`src/rtl/add16_sched_pkg.sv`:
```
// Shared types and default sizing for the add16_sched adder scheduler.
package add16_sched_pkg;

   localparam int DEF_WIDTH      = 16;
   localparam int DEF_SETTLE_CYC = 3;
   localparam int CNT_W          = 4;

   typedef enum logic [1:0] {
      IDLE   = 2'd0,
      SETTLE = 2'd1,
      RESP   = 2'd2
   } state_t;

endpackage

```
`src/rtl/add16_sched_rr_arbiter.sv`:
```
// Round-robin one-hot arbiter: the lowest valid request at or above ptr wins,
// otherwise the search wraps to the lowest valid request overall.
module rr_arbiter #(
   parameter int N_REQ = 4,
   localparam int ID_W = $clog2(N_REQ)
) (
   input  logic [N_REQ-1:0] req,
   input  logic [ID_W-1:0]  ptr,
   output logic [N_REQ-1:0] gnt
);

   logic [N_REQ-1:0] mask_hi;
   logic [N_REQ-1:0] req_hi;

   for (genvar gi = 0; gi < N_REQ; gi++) begin : g_mask
      assign mask_hi[gi] = (ID_W'(gi) >= ptr);
   end

   assign req_hi = req & mask_hi;

   // x & -x isolates the lowest set bit.
   always_comb begin
      if (|req_hi) begin
         gnt = req_hi & (~req_hi + 1'b1);
      end else begin
         gnt = req & (~req + 1'b1);
      end
   end

endmodule

```
`src/rtl/add16_sched.sv`:
```
// Time-shares one external adder between N_REQ requesters: round-robin grant,
// operands held for SETTLE_CYC cycles, then the sum is registered and returned.
module add16_sched
   import add16_sched_pkg::*;
#(
   parameter int N_REQ      = 4,
   parameter int WIDTH      = DEF_WIDTH,
   parameter int SETTLE_CYC = DEF_SETTLE_CYC
) (
   input  logic                       clk,
   input  logic                       rst,
   input  logic [N_REQ-1:0]           req_valid,
   output logic [N_REQ-1:0]           req_ready,
   input  logic [N_REQ*WIDTH-1:0]     req_a,
   input  logic [N_REQ*WIDTH-1:0]     req_b,
   output logic [WIDTH-1:0]           add_a,
   output logic [WIDTH-1:0]           add_b,
   input  logic [WIDTH-1:0]           add_o,
   output logic                       rsp_valid,
   input  logic                       rsp_ready,
   output logic [WIDTH-1:0]           rsp_sum,
   output logic [$clog2(N_REQ)-1:0]   rsp_id
);

   localparam int ID_W = $clog2(N_REQ);

   state_t            state_reg, state_next;
   logic [CNT_W-1:0]  cnt_reg, cnt_next;
   logic [ID_W-1:0]   ptr_reg, ptr_next;
   logic [WIDTH-1:0]  add_a_reg, add_a_next;
   logic [WIDTH-1:0]  add_b_reg, add_b_next;
   logic [WIDTH-1:0]  rsp_sum_reg, rsp_sum_next;
   logic [ID_W-1:0]   rsp_id_reg, rsp_id_next;

   logic [N_REQ-1:0]  gnt;
   logic [ID_W-1:0]   grant_id;
   logic [WIDTH-1:0]  a_arr [N_REQ];
   logic [WIDTH-1:0]  b_arr [N_REQ];

   for (genvar gi = 0; gi < N_REQ; gi++) begin : g_unpack
      assign a_arr[gi] = req_a[gi*WIDTH +: WIDTH];
      assign b_arr[gi] = req_b[gi*WIDTH +: WIDTH];
   end

   rr_arbiter #(
      .N_REQ (N_REQ)
   ) u_arb (
      .req (req_valid),
      .ptr (ptr_reg),
      .gnt (gnt)
   );

   always_comb begin
      grant_id = '0;
      for (int i = 0; i < N_REQ; i++) begin
         if (gnt[i]) grant_id = ID_W'(i);
      end
   end

   always_ff @(posedge clk) begin
      if (rst) begin
         state_reg   <= IDLE;
         cnt_reg     <= '0;
         ptr_reg     <= '0;
         add_a_reg   <= '0;
         add_b_reg   <= '0;
         rsp_sum_reg <= '0;
         rsp_id_reg  <= '0;
      end else begin
         state_reg   <= state_next;
         cnt_reg     <= cnt_next;
         ptr_reg     <= ptr_next;
         add_a_reg   <= add_a_next;
         add_b_reg   <= add_b_next;
         rsp_sum_reg <= rsp_sum_next;
         rsp_id_reg  <= rsp_id_next;
      end
   end

   always_comb begin
      state_next   = state_reg;
      cnt_next     = cnt_reg;
      ptr_next     = ptr_reg;
      add_a_next   = add_a_reg;
      add_b_next   = add_b_reg;
      rsp_sum_next = rsp_sum_reg;
      rsp_id_next  = rsp_id_reg;
      req_ready    = '0;
      rsp_valid    = 1'b0;

      case (state_reg)
         IDLE: begin
            req_ready = gnt;
            if (|(gnt & req_valid)) begin
               add_a_next  = a_arr[grant_id];
               add_b_next  = b_arr[grant_id];
               rsp_id_next = grant_id;
               cnt_next    = CNT_W'(SETTLE_CYC - 1);
               ptr_next    = (grant_id == ID_W'(N_REQ - 1)) ? '0 : grant_id + ID_W'(1);
               state_next  = SETTLE;
            end
         end
         SETTLE: begin
            // Sample the adder on the last settle cycle, once operands have been stable.
            if (cnt_reg == '0) begin
               rsp_sum_next = add_o;
               state_next   = RESP;
            end else begin
               cnt_next = cnt_reg - CNT_W'(1);
            end
         end
         RESP: begin
            rsp_valid = 1'b1;
            if (rsp_ready) state_next = IDLE;
         end
         default: state_next = IDLE;
      endcase
   end

   assign add_a   = add_a_reg;
   assign add_b   = add_b_reg;
   assign rsp_sum = rsp_sum_reg;
   assign rsp_id  = rsp_id_reg;

endmodule

```
`config.mk`:
```
export PLATFORM = ihp-sg13g2
export DESIGN_NAME = add16_sched
export DESIGN_NICKNAME = d
export VERILOG_FILES = /design/src/rtl/add16_sched_pkg.sv /design/src/rtl/add16_sched_rr_arbiter.sv /design/src/rtl/add16_sched.sv
export SDC_FILE = /design/constraint.sdc
export NUM_CORES = 1
export LEC_CHECK = 0
export CAP_MARGIN = 20
export CORE_MARGIN = 25
export CORE_UTILIZATION = 30
export DETAILED_ROUTE_END_ITERATION = 8
export DONT_BUFFER_PORTS = 1
export GPL_TIMING_DRIVEN = 0
export HOLD_SLACK_MARGIN = 0.12
export SYNTH_ARGS = -nofsm -noshare
export SYNTH_HDL_FRONTEND = slang
export SYNTH_HIERARCHICAL = 1
export SYNTH_SLANG_ARGS = --single-unit
```
`constraint.sdc`:
```
create_clock -name clk -period 2.2 [get_ports clk]
set_input_delay 0.55 -clock clk [delete_from_list [all_inputs] [get_ports clk]]
set_output_delay 0.55 -clock clk [all_outputs]
set_load 0.005 [all_outputs]
```
==> insert_results.sql, run 1 <==
INSERT INTO impl_metrics (metric_group, metric, value, unit) VALUES
('detailed_routing', 'antenna_left', '0', ''),
('yosys', 'synth-xor-area-share', '0', ''),
('floorplanning', 'chipWidth', '198', 'µm'),
('yosys', 'synth_area_leaders', 'sg13g2_dfrbpq_1, sg13g2_o21ai_1, sg13g2_mux2_1', ''),
('sta', 'maxSlewHeadroom', '0.900', ''),
('worst_setup_path', 'worst-setup-path-type', 'in -> out', ''),
('sta', 'clock.fmax', '0.487', 'GHz'),
('cells_and_area', 'layout-drive-gt1-share', '0.0945', ''),
('worst_setup_path', 'cp-start-kind', 'input pin', ''),
('detailed_routing', 'route.final.wire_length', '18900', 'µm'),
('cells_and_area', 'layout.cells.most_common_list', 'sg13g2_inv_1, sg13g2_o21ai_1, sg13g2_a21oi_1', ''),
('cells_and_area', 'post_layout_nonfiller_instances', '550', ''),
('sta', 'final.setup_skew', '0.00245', 'ns'),
('detailed_routing', 'avgRoutedWirePerCell', '34.4', 'µm'),
('floorplanning', 'fp.dieArea', '39100', 'µm²'),
('detailed_routing', 'detailroute.via_count', '3278', ''),
('cells_and_area', 'areaGrowthSynthToFinish', '21.6', '%'),
('place', 'gp_routability_congestion', '0.638', ''),
('worst_setup_path', 'worst_setup_path_end_kind', 'primary output', ''),
('sta', 'grt_setup_unrepaired', 'no', ''),
('cells_and_area', 'design.final.nets', '697', ''),
('floorplanning', 'rows', '38', ''),
('grt', 'antenna_found_initial', '0', ''),
('outcome', 'failed_checks', 'max-fanout violations', ''),
('worst_setup_path', 'worstReg2RegStart', 'ptr_reg[1]$_SDFFE_PP0P_', ''),
('place', 'dp_slack', '-0.348', 'ns'),
('power', 'power.density_cell_area', '508', 'nW/µm²'),
('sta', 'timing.final.crit_period', '2.05', 'ns'),
('place', 'dp.cells', '525', ''),
('detailed_routing', 'initialDrtViolationCount', '189', ''),
('yosys', 'mean_syn_cell_area', '14.8', 'µm²'),
('clock_network', 'cts_made_buffers', '17', ''),
('worst_hold_path', 'worst_hold_path_type', 'reg -> reg', ''),
('power', 'max-vdd-ir-drop', '5800', 'µV'),
('yosys', 'yosys_top_cell_area_share', '0.434', ''),
('yosys', 'netlist_area', '6550', 'µm²'),
('cells_and_area', 'layout_commonest_cell', 'sg13g2_inv_1', ''),
('floorplanning', 'dieHeight', '198', 'µm'),
('sta', 'pins_over_their_fanout_limit', '1', ''),
('grt', 'grt_pass1_vias', '3386', ''),
('yosys', 'synth_cells', '442', ''),
('power', 'p_leak', '0.871', 'µW'),
('sta', 'worst_pin_slew', '0.251', 'ns'),
('yosys', 'netlist-cell-type-count', '32', ''),
('clock_network', 'clkLatencyLatePin', '0.29', 'ns'),
('sta', 'postLayoutSetupSlackWorst', '0.146', 'ns'),
('detailed_routing', 'drt_pre_antenna_iters', '4', ''),
('clock_network', 'total_number_of_h_tree_levels', '4', ''),
('yosys', 'synthesis.yosys.warnings', '4', ''),
('flow_run', 'maxCapViolations', '0', ''),
('grt', 'grt_max_degree', '17', ''),
('grt', 'globalRoute.totalOverflow', '0', ''),
('yosys', 'yosys.area.top_type', 'sg13g2_dfrbpq_1', ''),
('floorplanning', 'core_area', '21100', 'µm²'),
('worst_setup_path', 'reg2reg_depth', '13', ''),
('worst_setup_path', 'worst_ep_arrival_time', '1.50', 'ns'),
('clock_network', 'clk_root_buffer_cell', 'sg13g2_buf_8', ''),
('worst_setup_path', 'rr_endpoint', 'add_a[12]$_SDFFE_PP0P_', ''),
('sta', 'finalHoldViolCount', '0', ''),
('grt', 'groute.usage.overall', '0.0633', ''),
('grt', 'global_route_wire_length_before_repair', '26700', 'µm'),
('yosys', 'synth.mux.area_fraction', '0.0887', ''),
('cells_and_area', 'insertedDiodeCount', '0', ''),
('worst_setup_path', 'timing.critical_path.required', '1.65', 'ns'),
('yosys', 'number_of_flip_flops_and_latches_in_the_synthesized_netlist', '58', ''),
('clock_network', 'clock_sink_count', '58', ''),
('sta', 'final_report_setup_violation_count', '0', ''),
('clock_network', 'post-cts-setup-buffers', '0', ''),
('outcome', 'run_status', 'finished with violations', ''),
('worst_setup_path', 'path_max_fanout', '8', ''),
('floorplanning', 'io_pins', '206', '');
-- Yosys cell counts, drive strengths merged --
master,n
a21o,2
a21oi,61
a22oi,35
and2,3
and3,1
and4,1
buf,34
dfrbpq,58
inv,72
mux2,32
nand2,35
nand2b,7
nand3,2
nand4,1
nor2,15
nor2b,4
nor3,4
nor4,2
o21ai,69
or2,2
or3,1
tiehi,1
-- worst max path at each step --
stage,start,endpoint,slack (ns),cells past startpoint
3_5_place_dp,req_valid[2],add_a[12]$_SDFFE_PP0P_,-0.35,13
3_3_place_gp,req_valid[1],req_ready[3],0.31,6
6_report,req_valid[1],req_ready[3],0.15,7
2_1_floorplan,req_valid[1],req_ready[3],0.48,6
5_1_grt,ptr_reg[1]$_SDFFE_PP0P_,req_ready[3],0.01,7
4_1_cts,ptr_reg[1]$_SDFFE_PP0P_,req_ready[1],0.03,8
-- critical path: stages --
cell,delay (ns)
sg13g2_nor2_1,0.09
sg13g2_o21ai_1,0.08
sg13g2_a21oi_1,0.13
sg13g2_buf_4,0.14
sg13g2_buf_1,0.18
sg13g2_buf_1,0.18
sg13g2_and2_1,0.14
-- cells by family after synthesis --
kind of cell	Yosys count
buffers and inverters	106
AO/OA/AOI/OAI	167
flip-flops	58
AND/OR/NAND/NOR	78
multiplexers	32
other	1
-- repair_timing --
action                                  4_1_cts  5_1_grt
endpoints found under the setup margin        9        9
hold buffers                                  0        0
pin swaps                                     0        0
gates resized for setup                       2        3
-- power by group --
| part | internal (µW) | switching [µW] |
|---|---|---|
| registers | 1690 | 125 |
| logic | 347 | 394 |
| clock network | 1090 | 401 |
| total | 3130 | 920 |
-- per-layer routing --
layer | routed length (µm) | vias up | global-route usage
Metal3 | 9800 | 60 | 0.115
Metal5 | 6 | - | 0
Metal4 | 274 | 2 | 0.000113
Metal2 | 8850 | 1519 | 0.140
Metal1 | - | 1697 | -
-- cell type report --
class                      instances  area [µm²]
buffer                            34         472
clock buffer                      17         749
clock inverter                     6        32.7
fill                            1328       13100
inverter                          72         397
multi-input combinational        277        2830
sequential                        58        2840
tie                               58         421
timing repair buffer              28         220
-- metrics by stage --
stage,TNS (ns),total power [µW]
final,0,4050
after global routing,0,4230
after CTS,0,4080
after detailed placement,-4.30,2570
after global placement,0,2510
after floorplan,0,2320
(Power assumes the default switching activity.)
==> run 2: changes to the inputs <==
--- a/config.mk
+++ b/config.mk
@@ -12,6 +12,7 @@
 export DONT_BUFFER_PORTS = 1
 export GPL_TIMING_DRIVEN = 0
 export HOLD_SLACK_MARGIN = 0.12
+export MAX_ROUTING_LAYER = Metal4
 export SYNTH_ARGS = -nofsm -noshare
 export SYNTH_HDL_FRONTEND = slang
 export SYNTH_HIERARCHICAL = 1
==> run 2 against run 1 <==
Compared with the run above:
- the run still ends with max-fanout violations unresolved
- clock skew is essentially flat
- first-iteration DRC count rose by 2.1%
- critical path depth unchanged
- worst hold slack about the same
- via count about the same
- maximum frequency decreased by 0.50%
- sequential power is essentially flat
- register-to-register slack hardly changed
- routed wire length increased by 0.10%
- global-route usage up 2.4 points
- clock power about the same
- largest power group unchanged
- highest routed layer is now Metal4
==> insert_results.sql, run 2 (synthesized netlist as in run 1, its figures left out) <==
INSERT INTO impl_metrics (metric_group, metric, value, unit) VALUES
('worst_setup_path', 'timing.critical_path.required', '1.65', 'ns'),
('floorplanning', 'chipWidth', '198', 'µm'),
('sta', 'maxSlewHeadroom', '0.904', ''),
('worst_setup_path', 'critical-path-top-delay-family', 'buffers and inverters', ''),
('cells_and_area', 'design.final.nets', '697', ''),
('detailed_routing', 'post-route-drc-count', '0', ''),
('worst_setup_path', 'timing.critical_path.buf_inv', '4', ''),
('clock_network', 'clkLatencyLatePin', '0.29', 'ns'),
('floorplanning', 'io_pins', '206', ''),
('flow_run', 'maxCapViolations', '0', ''),
('grt', 'antenna_found_initial', '0', ''),
('worst_setup_path', 'timing.critical_path.cells', 'inv_4, a21o_1, a21oi_1, buf_4, buf_1, buf_1, and2_1', ''),
('grt', 'global_route_wire_length_before_repair', '26800', 'µm'),
('sta', 'pins_over_their_fanout_limit', '1', ''),
('floorplanning', 'rows', '38', ''),
('clock_network', 'cts_buffer_depth', '2', ''),
('worst_setup_path', 'worst_path_largest_cell_delay', '0.28', 'ns'),
('sta', 'number_of_pins_exceeding_their_max_slew_limit_in_the_final_report', '0', ''),
('clock_network', 'total_number_of_h_tree_levels', '4', ''),
('worst_setup_path', 'cp-start-kind', 'register', ''),
('sta', 'setup-tns-final', '0', 'ns'),
('sta', 'grt_setup_unrepaired', 'no', ''),
('sta', 'timing.final.crit_period', '2.06', 'ns'),
('cells_and_area', 'layout_commonest_cell', 'sg13g2_inv_1', ''),
('worst_setup_path', 'path_max_fanout', '8', ''),
('place', 'portBuffers', '0', ''),
('detailed_routing', 'avgViaCountPerCell', '5.97', ''),
('detailed_routing', 'antenna_left', '0', ''),
('sta', 'final_report_setup_violation_count', '0', ''),
('grt', 'grt_pass1_vias', '3395', ''),
('sta', 'clock.fmax', '0.484', 'GHz'),
('sta', 'worst_pin_slew', '0.242', 'ns'),
('worst_setup_path', 'worst_ep_arrival_time', '1.51', 'ns'),
('worst_hold_path', 'whs_path_depth', '2', ''),
('detailed_routing', 'avgRoutedWirePerCell', '34.4', 'µm'),
('power', 'max-vdd-ir-drop', '5800', 'µV'),
('outcome', 'failed_checks', 'max-fanout violations', ''),
('outcome', 'run_status', 'finished with violations', ''),
('cells_and_area', 'layout-drive-gt1-share', '0.0945', ''),
('cells_and_area', 'finalCoreUtilization', '0.378', ''),
('cells_and_area', 'post_layout_nonfiller_instances', '550', ''),
('floorplanning', 'n_tap_cell', '0', ''),
('clock_network', 'clock_sink_count', '58', ''),
('clock_network', 'cts_tree', 'built', ''),
('clock_network', 'clk_pin_slew_worst_paths', '0.03', 'ns'),
('power', 'power.density_cell_area', '509', 'nW/µm²'),
('detailed_routing', 'detailroute.via_count', '3281', ''),
('detailed_routing', 'route.final.wire_length', '18900', 'µm'),
('worst_setup_path', 'worst-r2r-setup-slack', '0.29', 'ns'),
('place', 'dp.cells', '525', ''),
('worst_setup_path', 'worst_setup_path_end_kind', 'primary output', ''),
('worst_hold_path', 'worst_hold_path_type', 'reg -> reg', ''),
('detailed_routing', 'drt_pre_antenna_iters', '4', ''),
('grt', 'groute.usage.overall', '0.0877', ''),
('clock_network', 'cts_made_buffers', '17', ''),
('floorplanning', 'dieHeight', '198', 'µm'),
('floorplanning', 'core_area', '21100', 'µm²'),
('worst_setup_path', 'worst-setup-path-type', 'reg -> out', ''),
('detailed_routing', 'initialDrtViolationCount', '193', ''),
('grt', 'globalRoute.totalOverflow', '0', ''),
('worst_setup_path', 'reg2reg_depth', '13', ''),
('place', 'dp_hpwl', '16300', 'µm'),
('worst_setup_path', 'timing.critical_path.mode_cell', 'sg13g2_buf_1', ''),
('cells_and_area', 'areaGrowthSynthToFinish', '21.6', '%'),
('clock_network', 'post-cts-setup-buffers', '0', ''),
('clock_network', 'cts_hold_repair.buffers', '0', ''),
('sta', 'final.setup_skew', '0.00246', 'ns'),
('worst_setup_path', 'cp_slowest_cell', 'sg13g2_dfrbpq_1', ''),
('floorplanning', 'fp.dieArea', '39100', 'µm²'),
('power', 'p_leak', '0.871', 'µW'),
('cells_and_area', 'insertedDiodeCount', '0', ''),
('sta', 'layout_worst_path_cycle_share', '0.938', ''),
('grt', 'grt_max_degree', '17', ''),
('sta', 'finalHoldViolCount', '0', ''),
('clock_network', 'clk_root_buffer_cell', 'sg13g2_buf_8', ''),
('place', 'gp_routability_congestion', '0.805', ''),
('cells_and_area', 'layout.cells.most_common_list', 'sg13g2_inv_1, sg13g2_o21ai_1, sg13g2_a21oi_1', ''),
('floorplanning', 'initial_utilization', '0.310', ''),
('worst_setup_path', 'critical_path_cell_count', '7', '');
[run 2: worst reg2reg max path, delay by kind of cell (launching register included)]
kind	cells	stage delay, ns
buffers and inverters	7	0.86
AOI/OAI and AO/OA	4	0.46
DFF	1	0.25
and+or+nand+nor	2	0.21
[run 2: layer usage]
metal,global-route usage,routed length [µm],vias to the layer above
Metal4,0.00170,259,0
Metal2,0.139,8870,1523
Metal3,0.115,9820,64
Metal5,-,0,-
Metal1,-,-,1694
[run 2: path summary, 6_finish.rpt]
| check | from | to |
|---|---|---|
| hold / removal | rsp_sum[0]$_SDFFE_PP0P_ | rsp_sum[0]$_SDFFE_PP0P_ |
| setup / recovery | ptr_reg[1]$_SDFFE_PP0P_ | req_ready[3] |
| hold reg to reg | rsp_sum[0]$_SDFFE_PP0P_ | rsp_sum[0]$_SDFFE_PP0P_ |
| setup reg to reg | ptr_reg[1]$_SDFFE_PP0P_ | add_a[13]$_SDFFE_PP0P_ |
[run 2: stage by stage]
step                      total power [µW]  area [µm²]  worst slack, ns  hold WS, ns
after floorplan                       2320        6960            0.479        0.282
after global placement                2510        6960            0.307        0.314
after detailed placement              2570        7150           -0.348        0.320
after CTS                             4080        7940           0.0280        0.327
after global routing                  4230        7970           0.0165        0.338
final                                 4050        7970            0.135        0.317
[run 2: area by class of cell]
class / instances / area (µm²)
clock inverters: 6 / 32.7
fillers: 1328 / 13100
multi-input cells: 277 / 2830
repair buffers: 28 / 220
tie cells: 58 / 421
inverters: 72 / 397
plain buffers: 34 / 472
flip-flops and latches: 58 / 2840
clock buffers: 17 / 749
[run 2: what timing repair did]
item                                    CTS  global route
gates resized for setup                   2             3
endpoints found under the setup margin    9             9
hold endpoints to repair                  0             0
[run 2: power by group]
part	total (µW)	switching (µW)	internal (µW)
clock network	1490	401	1090
logic	742	396	347
registers	1810	125	1690
total	4050	922	3130
==> run 3: changes to the inputs <==
--- a/config.mk
+++ b/config.mk
@@ -5,6 +5,7 @@
 export SDC_FILE = /design/constraint.sdc
 export NUM_CORES = 1
 export LEC_CHECK = 0
+export ABC_AREA = 1
 export CAP_MARGIN = 20
 export CORE_MARGIN = 25
 export CORE_UTILIZATION = 30
@@ -15,5 +16,4 @@
 export MAX_ROUTING_LAYER = Metal4
 export SYNTH_ARGS = -nofsm -noshare
 export SYNTH_HDL_FRONTEND = slang
-export SYNTH_HIERARCHICAL = 1
 export SYNTH_SLANG_ARGS = --single-unit
==> run 3 against run 2 <==
Compared with the run above:
- the run still ends with max-fanout violations unresolved
- count of clock-buffer cells in the layout is the same
- first-iteration DRC count grew 18%
- clock power is essentially flat
- critical path type unchanged
- largest cell class is now multi-input gates
==> insert_results.sql, run 3 <==
INSERT INTO impl_metrics (metric_group, metric, value, unit) VALUES
('outcome', 'run_status', 'finished with violations', ''),
('outcome', 'failed_checks', 'max-fanout violations', ''),
('sta', 'finalHoldViolCount', '0', ''),
('worst_setup_path', 'timing.critical_path.required', '1.65', 'ns'),
('yosys', 'yosys_top_cell_area_share', '0.395', ''),
('cells_and_area', 'seqCellArea', '2840', 'µm²'),
('floorplanning', 'fp.dieArea', '42000', 'µm²'),
('power', 'max-vdd-ir-drop', '8430', 'µV'),
('sta', 'maxSlewHeadroom', '0.880', ''),
('detailed_routing', 'post-route-drc-count', '0', ''),
('detailed_routing', 'route.final.wire_length', '23700', 'µm'),
('cells_and_area', 'layout.cells.most_common_list', 'sg13g2_nand2_1, sg13g2_a21oi_1, sg13g2_buf_1', ''),
('worst_setup_path', 'worst_path_largest_cell_delay', '0.22', 'ns'),
('yosys', 'yosysSeqAreaShare', '0.395', ''),
('power', 'clock_power_share', '0.262', ''),
('worst_setup_path', 'timing.critical_path.cells', 'nand2_1, nand2_2, nand3_1, nor2_1, a21oi_1, buf_4, buf_2, buf_1, nor2_1', ''),
('power', 'p_leak', '0.952', 'µW'),
('grt', 'grt_pass1_vias', '4061', ''),
('yosys', 'synth_commonest_cells', 'sg13g2_nand2_1, sg13g2_a21oi_1, sg13g2_dfrbpq_1, sg13g2_nand3_1', ''),
('clock_network', 'total_number_of_h_tree_levels', '4', ''),
('worst_hold_path', 'worst_hold_path_type', 'reg -> reg', ''),
('sta', 'clock.fmax', '0.488', 'GHz'),
('worst_setup_path', 'worst_ep_arrival_time', '1.50', 'ns'),
('clock_network', 'cts_hold_repair.buffers', '0', ''),
('detailed_routing', 'drt_pre_antenna_iters', '4', ''),
('flow_run', 'maxCapViolations', '0', ''),
('grt', 'antenna_found_initial', '0', ''),
('sta', 'final_report_setup_violation_count', '0', ''),
('floorplanning', 'dieHeight', '205', 'µm'),
('clock_network', 'clkLatencyLatePin', '0.30', 'ns'),
('sta', 'final.setup_skew', '0.0177', 'ns'),
('worst_setup_path', 'timing.critical_path.buf_inv', '3', ''),
('grt', 'groute.usage.overall', '0.104', ''),
('worst_setup_path', 'cp-start-kind', 'register', ''),
('sta', 'setup-tns-final', '0', 'ns'),
('grt', 'global_route_wire_length_before_repair', '33200', 'µm'),
('yosys', 'ys_dominant_reg_cell', 'sg13g2_dfrbpq_1', ''),
('detailed_routing', 'detailroute.via_count', '3939', ''),
('detailed_routing', 'antenna_left', '0', ''),
('clock_network', 'cts_resized', '0', ''),
('yosys', 'most_repeated_cell_in_the_gate_level_netlist_after_synthesis', 'sg13g2_nand2_1', ''),
('detailed_routing', 'avgRoutedWirePerCell', '34.6', 'µm'),
('cells_and_area', 'areaGrowthSynthToFinish', '20.8', '%'),
('detailed_routing', 'wl_metal2', '11200', 'µm'),
('cells_and_area', 'layout-drive-gt1-share', '0.0804', ''),
('power', 'power.density_cell_area', '664', 'nW/µm²'),
('place', 'gp_routability_congestion', '0.743', ''),
('cells_and_area', 'layout_commonest_cell', 'sg13g2_nand2_1', ''),
('floorplanning', 'io_pins', '206', ''),
('yosys', 'netlist-cell-type-count', '21', ''),
('yosys', 'synth_area_leaders', 'sg13g2_dfrbpq_1, sg13g2_nand2_1, sg13g2_a21oi_1', ''),
('yosys', 'mean_syn_cell_area', '12.8', 'µm²'),
('worst_setup_path', 'worst_setup_path_end_kind', 'primary output', ''),
('place', 'portBuffers', '0', ''),
('grt', 'globalRoute.totalOverflow', '0', ''),
('sta', 'number_of_pins_exceeding_their_max_slew_limit_in_the_final_report', '0', ''),
('cells_and_area', 'num-fill-cells', '1535', ''),
('floorplanning', 'chipWidth', '205', 'µm'),
('power', 'power.internal', '3980', 'µW'),
('yosys', 'synth_cells', '563', ''),
('power', 'p_switching', '1780', 'µW'),
('sta', 'layout_worst_path_cycle_share', '0.931', ''),
('sta', 'grt_setup_unrepaired', 'no', ''),
('sta', 'pins_over_their_fanout_limit', '1', ''),
('detailed_routing', 'metal4_wirelength_from_detailed_routing', '631', 'µm'),
('clock_network', 'cts_buffer_depth', '2', ''),
('sta', 'timing.final.crit_period', '2.05', 'ns'),
('grt', 'grt_max_degree', '17', ''),
('floorplanning', 'rows', '40', ''),
('clock_network', 'clock_sink_count', '58', ''),
('floorplanning', 'n_tap_cell', '0', ''),
('detailed_routing', 'initialDrtViolationCount', '227', ''),
('yosys', 'synthesis.yosys.warnings', '1', ''),
('floorplanning', 'initial_utilization', '0.309', ''),
('yosys', 'number_of_flip_flops_and_latches_in_the_synthesized_netlist', '58', ''),
('cells_and_area', 'finalCoreUtilization', '0.373', ''),
('worst_setup_path', 'critical-path-top-delay-family', 'simple AND/OR/NAND/NOR gates', ''),
('floorplanning', 'core_area', '23300', 'µm²'),
('detailed_routing', 'avgViaCountPerCell', '5.76', ''),
('clock_network', 'cts_tree', 'built', ''),
('worst_setup_path', 'path_max_fanout', '8', ''),
('worst_setup_path', 'worst-setup-path-type', 'reg -> out', ''),
('power', 'combinationalPowerShare', '0.337', ''),
('sta', 'worst_pin_slew', '0.301', 'ns'),
('clock_network', 'cts_made_buffers', '17', ''),
('power', 'power_switching_share', '0.309', ''),
('worst_setup_path', 'cp_slowest_cell', 'sg13g2_dfrbpq_1', ''),
('yosys', 'yosys.area.top_type', 'sg13g2_dfrbpq_1', ''),
('cells_and_area', 'insertedDiodeCount', '0', ''),
('worst_setup_path', 'timing.critical_path.mode_cell', 'sg13g2_nor2_1', ''),
('clock_network', 'clk_pin_slew_worst_paths', '0.03', 'ns'),
('clock_network', 'post-cts-setup-buffers', '0', ''),
('cells_and_area', 'total_area_of_multi_input_combinational_cells', '3590', 'µm²'),
('power', 'share_seq_of_total_power', '0.401', ''),
('detailed_routing', 'route.metal3.wl', '11900', 'µm'),
('yosys', 'netlist_area', '7190', 'µm²'),
('cells_and_area', 'design.final.nets', '831', ''),
('place', 'dp_hpwl', '20300', 'µm'),
('clock_network', 'clk_root_buffer_cell', 'sg13g2_buf_8', '');
## run 3: cell count changes after synthesis, sizes merged, moves of 33 or more
cell	delta
nand3	+37
nand2	+146
nand4	+33
a22oi	-33
o21ai	-51
inv	-39
## run 3: kinds of logic (layout without fill, tap and decap cells)
logic type	Yosys count	after routing	synth area share
other cells	1	58	0.00101
flops	58	58	0.395
buf+inv	80	144	0.105
compound gates	109	109	0.138
simple gates	315	315	0.360
## run 3: path summary, 6_finish.rpt
kind	start	end	slack, ns	depth (start not counted)
setup / recovery	ptr_reg[0]$_SDFFE_PP0P_	req_ready[1]	0.15	9
hold / removal	rsp_sum[14]$_SDFFE_PP0P_	rsp_sum[14]$_SDFFE_PP0P_	0.30	2
setup reg to reg	ptr_reg[1]$_SDFFE_PP0P_	add_a[11]$_SDFFE_PP0P_	0.31	15
hold reg to reg	rsp_sum[14]$_SDFFE_PP0P_	rsp_sum[14]$_SDFFE_PP0P_	0.30	2
## run 3: layer usage
| metal | GRT usage | part of all wire |
|---|---|---|
| Metal2 | 0.172 | 0.47 |
| Metal3 | 0.133 | 0.50 |
| Metal4 | 0 | 0.027 |
| Metal5 | - | 0 |
## run 3: layout make-up
cell class / instances / share of cell area
Sequential cell: 58 / 0.327
Clock inverter: 6 / 0.00376
Clock buffer: 17 / 0.0863
Timing Repair Buffer: 41 / 0.0343
Multi-Input combinational cell: 424 / 0.413
Inverter: 33 / 0.0226
Tie cell: 58 / 0.0485
Buffer: 47 / 0.0648
## run 3: power groups by stage
stage	clock, µW	combinational (µW)	sequential, µW
4_1_cts	1540	1960	2340
2_1_floorplan	0	1420	2200
3_5_place_dp	0	1950	2350
5_1_grt	1600	2200	2370
3_3_place_gp	0	1810	2340
6_report	1510	1940	2310
## run 3: stage by stage
step	power [µW]	instances	cell area (µm²)	hold WS [ns]	worst slack, ns
2_1_floorplan	3620	620	7610	0.273	0.550
3_5_place_dp	4300	661	7900	0.303	0.0193
4_1_cts	5840	684	8690	0.311	0.141
3_3_place_gp	4150	620	7610	0.301	0.353
6_report	5760	684	8690	0.302	0.151
5_1_grt	6170	684	8690	0.330	0.00442
## run 3: worst min-delay path: stages, from the launching register on
cell and delay [ns]:
sg13g2_dfrbpq_1 0.18, sg13g2_inv_1 0.04, sg13g2_a21oi_1 0.05
